==> src/rtl/mul_q16_16.sv <==
`default_nettype none
// ============================================================================
// mul_q16_16 : signed Q16.16 multiplier, combinational result plus a
//              one-cycle registered copy with valid and overflow flags.
// Revision   : 1.0
// ============================================================================
module mul_q16_16 #(
    parameter int WIDTH    = 32,
    parameter int FRAC     = 16,
    parameter int SATURATE = 0
) (
    input  logic             clk,
    input  logic             rst,
    input  logic [WIDTH-1:0] a,
    input  logic [WIDTH-1:0] b,
    input  logic             in_valid,
    output logic [WIDTH-1:0] val,
    output logic             ovf,
    output logic [WIDTH-1:0] out_val,
    output logic             out_ovf,
    output logic             out_valid
);

    localparam int c_PW   = 2 * WIDTH;
    localparam int c_TOPW = c_PW - (FRAC + WIDTH - 1);

    logic signed [c_PW-1:0]   w_a_ext;
    logic signed [c_PW-1:0]   w_b_ext;
    logic signed [c_PW-1:0]   w_prod;
    logic        [WIDTH-1:0]  w_trunc;
    logic        [c_TOPW-1:0] w_top;
    logic                     w_ovf;
    logic                     w_frac_unused;

    // Sign-extend first so the full 2*WIDTH product is exact.
    assign w_a_ext = {{WIDTH{a[WIDTH-1]}}, a};
    assign w_b_ext = {{WIDTH{b[WIDTH-1]}}, b};
    assign w_prod  = w_a_ext * w_b_ext;

    // Bit-slicing the product is an arithmetic shift: truncation toward -inf.
    assign w_trunc       = w_prod[FRAC+WIDTH-1:FRAC];
    assign w_top         = w_prod[c_PW-1:FRAC+WIDTH-1];
    assign w_ovf         = !((&w_top) || (~|w_top));
    assign w_frac_unused = ^w_prod[FRAC-1:0];

    generate
        if (SATURATE != 0) begin : g_sat
            always_comb begin
                val = w_trunc;
                if (w_ovf) begin
                    val = w_prod[c_PW-1] ? {1'b1, {(WIDTH-1){1'b0}}}
                                         : {1'b0, {(WIDTH-1){1'b1}}};
                end
            end
        end else begin : g_wrap
            assign val = w_trunc;
        end
    endgenerate

    assign ovf = w_ovf;

    always_ff @(posedge clk) begin
        if (rst) begin
            out_val   <= '0;
            out_ovf   <= 1'b0;
            out_valid <= 1'b0;
        end else begin
            out_val   <= val;
            out_ovf   <= ovf;
            out_valid <= in_valid;
        end
    end

endmodule
`default_nettype wire

==> config.mk <==
export PLATFORM = asap7
export DESIGN_NAME = mul_q16_16
export DESIGN_NICKNAME = d
export VERILOG_FILES = /design/src/rtl/mul_q16_16.sv
export SDC_FILE = /design/constraint.sdc
export NUM_CORES = 2
export LEC_CHECK = 0
export BUFFER_PORTS_ARGS = -buffer_cell BUFx4_ASAP7_75t_R
export CAP_MARGIN = 30
export CORE_ASPECT_RATIO = 0.5
export CORE_UTILIZATION = 59
export CORNER = BC
export DETAILED_ROUTE_END_ITERATION = 8
export HOLD_SLACK_MARGIN = 5.0
export PLACE_DENSITY = 0.85
export SYNTH_ARGS = -nofsm -noshare
export SYNTH_HDL_FRONTEND = slang
export SYNTH_SLANG_ARGS = --single-unit
export TNS_END_PERCENT = 30
==> constraint.sdc <==
# times in ps, capacitances in fF
create_clock -name clk -period 1360 [get_ports clk]
set_input_delay 272 -clock clk [delete_from_list [all_inputs] [get_ports clk]]
set_output_delay 272 -clock clk [all_outputs]
set_load 2 [all_outputs]
## Yosys cells after proc, flatten, opt, wreduce, memory -nomap -nowiden

Index checks and enable logic that the tools add are counted.

| word-level totals | value |
|---|---|
| register bits after elaboration | 34 |
| latch bits | 0 |
| RAM bits | 0 |
| ROM bits | 0 |
| input bits | 67 |
| output and inout port bits | 67 |
| logic and storage cells | 9 |
| memories | 0 |

| cells by class | value |
|---|---|
| add/sub/neg operators | 0 |
| $mul | 1 |
| divide/modulo/power cells | 0 |
| $lt $le $gt $ge | 0 |
| equality and inequality tests | 0 |
| shift operators | 0 |
| mux-type cells | 0 |
| bitwise gates (word level) | 0 |
| reductions and logical operators | 5 |

Operators by type and width:

| operator | count |
|---|---|
| $mul A32 B32 Y64 | 1 |
| $reduce_and A17 Y1 | 1 |
| $reduce_or A17 Y1 | 1 |
| $logic_not A1 Y1 | 2 |
| $logic_or A1 B1 Y1 | 1 |

## Logic depth before layout (Yosys ltp)

| logic depth | value |
|---|---|
| depth after elaboration | 5 |
| depth in mapped cells | 38 |
| mapped depth without buffers | 34 |

## Worst setup path after synthesis

No wires, ideal clock.

| timing path | value |
|---|---|
| path type | input to output |
| start | in a[31] |
| end | out ovf |
| arrival | 1,145.8 ps |
| required time | 1,088.0 ps |
| slack | -57.8 ps |
| cell stages on the path | 34 |
| path buffers | 5 |
| cells stage by stage | BUFx2 -> BUFx2 -> BUFx2 -> BUFx2 -> BUFx2 -> AND2x2 -> FAx1 -> INVx1 -> FAx1 -> INVx1 -> XNOR2x2 -> AO21x1 -> AO221x1 -> AO21x1 -> FAx1 -> INVx1 -> FAx1 -> INVx1 -> FAx1 -> INVx1 -> FAx1 -> XOR2x2 -> AND3x1 -> AO221x1 -> AO21x1 -> AOI21x1 -> AND3x1 -> INVx1 -> OA211x2 -> OA211x2 -> OR4x1 -> OR5x1 -> OR4x1 -> OA21x2 |

| between the ends | value |
|---|---|
| cells in the longest elaborated chain, start to end | 5 |
| elaborated cells between the ends (all ways) | 6 |
| those cells by class | mul: 1; reduce/logical: 5 |

RTL lines:

| item | RTL line | RTL |
|---|---|---|
| start, declared | 14 | `input logic [WIDTH-1:0] a,` |
| $mul A32 B32 Y64 * | 38 | `assign w_prod = w_a_ext * w_b_ext;` |
| $reduce_or A17 Y1 | 43 | `assign w_ovf = !((&w_top) \|\| (~\|w_top));` |
| $logic_not A1 Y1 | 43 |  |
| $logic_or A1 B1 Y1 * | 43 |  |
| $logic_not A1 Y1 * | 43 |  |
| end, declared | 18 | `output logic ovf,` |

Every way passes the cells marked *; elsewhere a longest branch is shown, timed or not.

## Final worst setup path

| timing path | value |
|---|---|
| start | in b[11] |
| end | out ovf |

| between the ends | value |
|---|---|
| cells in the longest elaborated chain, start to end | 5 |
| elaborated cells between the ends (all ways) | 6 |
| those cells by class | mul: 1; reduce/logical: 5 |

RTL lines:

| item | RTL line | RTL |
|---|---|---|
| start, declared | 15 | `input logic [WIDTH-1:0] b,` |
| $mul A32 B32 Y64 * | 38 |  |
| $reduce_or A17 Y1 | 43 |  |
| $logic_not A1 Y1 | 43 |  |
| $logic_or A1 B1 Y1 * | 43 |  |
| $logic_not A1 Y1 * | 43 |  |

Marked as above.

==> key figures <==
Timing
  • Final setup vio count: 0
  • Max-slew violations: 0
  • Slew @ Worst Pin: 176.6 ps
  • Max Clk Rate: 744.2 MHz
  • Slew margin rel.: 44.81%
  • Final hold vios: 0
  • Final min period: 1344 ps
  • Min Hold Slack: 258.0 ps
  • Final Cycle Share: 98.80%

Setup path
  • Crit end category: primary output
  • Worst-path maximum fanout: 27
  • CP peak stage delay: 46 ps
  • CP bufs+invs: 11
  • CP Class: input pin to primary output
  • Critical path's slowest cell: FAx1
  • Required @ worst endpoint: 1088 ps
  • Worst Setup SP: b[11]
  • CP Data Arrival Time: 1072 ps
  • Top delay family on crit path: adder cells
  • Crit path launch type: input pin

Synth
  • Mapped Nets: 6450
  • Post-Syn Area per Cell: 0.1005 um2
  • Syn Inst Count: 5366
  • Post-synth cell types: 43
  • Synth Warn #: 1
  • Async SR Flop Fraction: 0%
  • Sequential area share after synthesis: 1.838%
  • Flops & latches, synth: 34
  • Top FF cell, synth: DFFHQNx1
  • Syn Std Cell Area: 539.3 um2

Clocking
  • H-Tree Depth: 2
  • Total CTS buffers: 5
  • CTS sink cnt: 34
  • Clock root buffer: BUFx16f
  • Cts hold-fix bufs: 0
  • CTS tree: built
  • Clock transition at path regs: 8 ps
  • Deepest clock path buffer count: 2

Routing
  • Wire length per cell: 2.070 um
  • 1st-pass router iterations: 4
  • Detailed-route DRC error count: 0
  • DR vias: 37.95k
  • Post-DRT Antenna Nets: 0
  • WL final: 11680 um
  • Initial DRC Count: 672
  • Routed vias/inst: 6.727

Placement
  • # port buffers: 133
  • Post-DP HPWL: 10260 um
  • Placer Congestion: 0.6518
  • Post-DP Area: 550.8 um2

Cells and area
  • Antenna Diode Count: 0
  • Ratio of cells with drive above 1 in the final layout: 36.44%
  • Register Area: 9.914 um2
  • Post-layout util: 62.64%
  • Multi-input gate area: 426.9 um2
  • Finished Cell Area: 563.5 um2
  • Net count, final: 6528
  • Synth-to-layout area growth: 4.482%
  • Fillers: 3907

Floorplan
  • Standard-cell rows: 78
  • Die Y: 23.38 um
  • Die ar.: 1046 um2
  • Die Wd: 44.76 um
  • I/O pins: 134
  • Area of the core: 899.6 um2
  • Initial Utilization: 59.95%

GRT
  • Largest net degree at the start of global routing: 39
  • GR Util All Layers: 13.82%
  • GRT overflow: 0
  • First-pass GRT wire length: 19240 um
  • Vias in the first global route: 39.70k

Worst hold path
  • Hold path start: in_valid
  • Hold Crit Class: input pin to flop

Status
  • Status: completed

Job
  • Max_cap viols: 0
cells by family after synthesis:
family	share of synthesized area, %
fa+ha+maj	41.10
simple gates	23.92
buf+inv	19.35
compound gates	4.044
xor+xnor	9.746
flops	1.838
area by class of cell:
| class | count | area share, % |
|---|---|---|
| well taps | 196 | 1.014 |
| multi-input cells | 3114 | 75.77 |
| flip-flops and latches | 34 | 1.760 |
| repair buffers | 319 | 5.814 |
| clock buffers | 5 | 0.2846 |
| clock inverters | 3 | 0.04399 |
| inverters | 1970 | 15.31 |
metal layers:
layer	routed length (um)	track usage, %
M5	507	3.380
M4	1800	3.327
M3	6491	31.38
M6	8	0
M2	2869	28.79
M7	0	0
state kept, by name (all words and copies together), names as in the netlist:
register	cells
out_ovf	1
out_val	32
out_valid	1
cells in the mapped netlist, types with 25 or more instances:
cell / number / share of area, %
OA21x2: 53 / 1.0
OR2x2: 60 / 0.97
AND2x2: 1061 / 17
FAx1: 1017 / 38
OAI21x1: 26 / 0.56
DFFHQNx1: 34 / 1.8
OA211x2: 26 / 0.56
OR3x1: 25 / 0.41
INVx1: 1970 / 16
AO21x1: 57 / 0.92
NOR2x1: 54 / 0.88
XNOR2x2: 194 / 5.8
BUFx2: 246 / 3.3
MAJx2: 107 / 2.6
AND3x1: 89 / 1.4
XOR2x2: 125 / 3.7
NAND2x1: 138 / 2.2
cells in the final DEF, fill, tap and decap left out, types with 9 or more instances in the layout:
cell      Yosys  routed
OAI21x1      26      26
NAND2x2       1      13
DFFHQNx1     34      34
OR4x1         9       9
AOI21x1      16      16
NAND2x1     138     126
OA211x2      26      26
AO21x1       57      57
AND2x2     1061    1040
OA21x2       53      53
XNOR2x2     194     194
FAx1       1017    1017
BUFx3         0     147
OR3x1        25      25
MAJx2       107     107
AND2x4        3      24
BUFx4         0     126
BUFx6f        1      24
AND3x1       89      89
BUFx4f        1      14
XOR2x2      125     125
NOR2x1       54      54
INVx1      1970    1963
OR2x2        60      60
final timing paths:
check	to	cells after the start	slack [ps]
min	out_valid$_SDFF_PP0_	2	258
max	ovf	33	16
what timing repair did:
action	in CTS	in global routing
cloned	0	4
resized for setup	0	87
endpoints found under the hold margin	0	0
pin swaps	10	167
endpoints found under the setup margin	1	1
setup buffers	16	60
per-stage QoR:
stage	setup TNS [ps]	worst slack, ps	std cells
final	0	16.35	5641
after global routing	-12.59	-12.59	5641
after CTS	0	1.120	5577
after detailed placement	-34.73	-34.73	5553
after global placement	-19.45	-19.45	5553
after floorplan	0	0.03342	5366
Power is left out: the tool's default activity adds up to more than one toggle a clock period on the data nets, which glitch-free logic cannot reach.
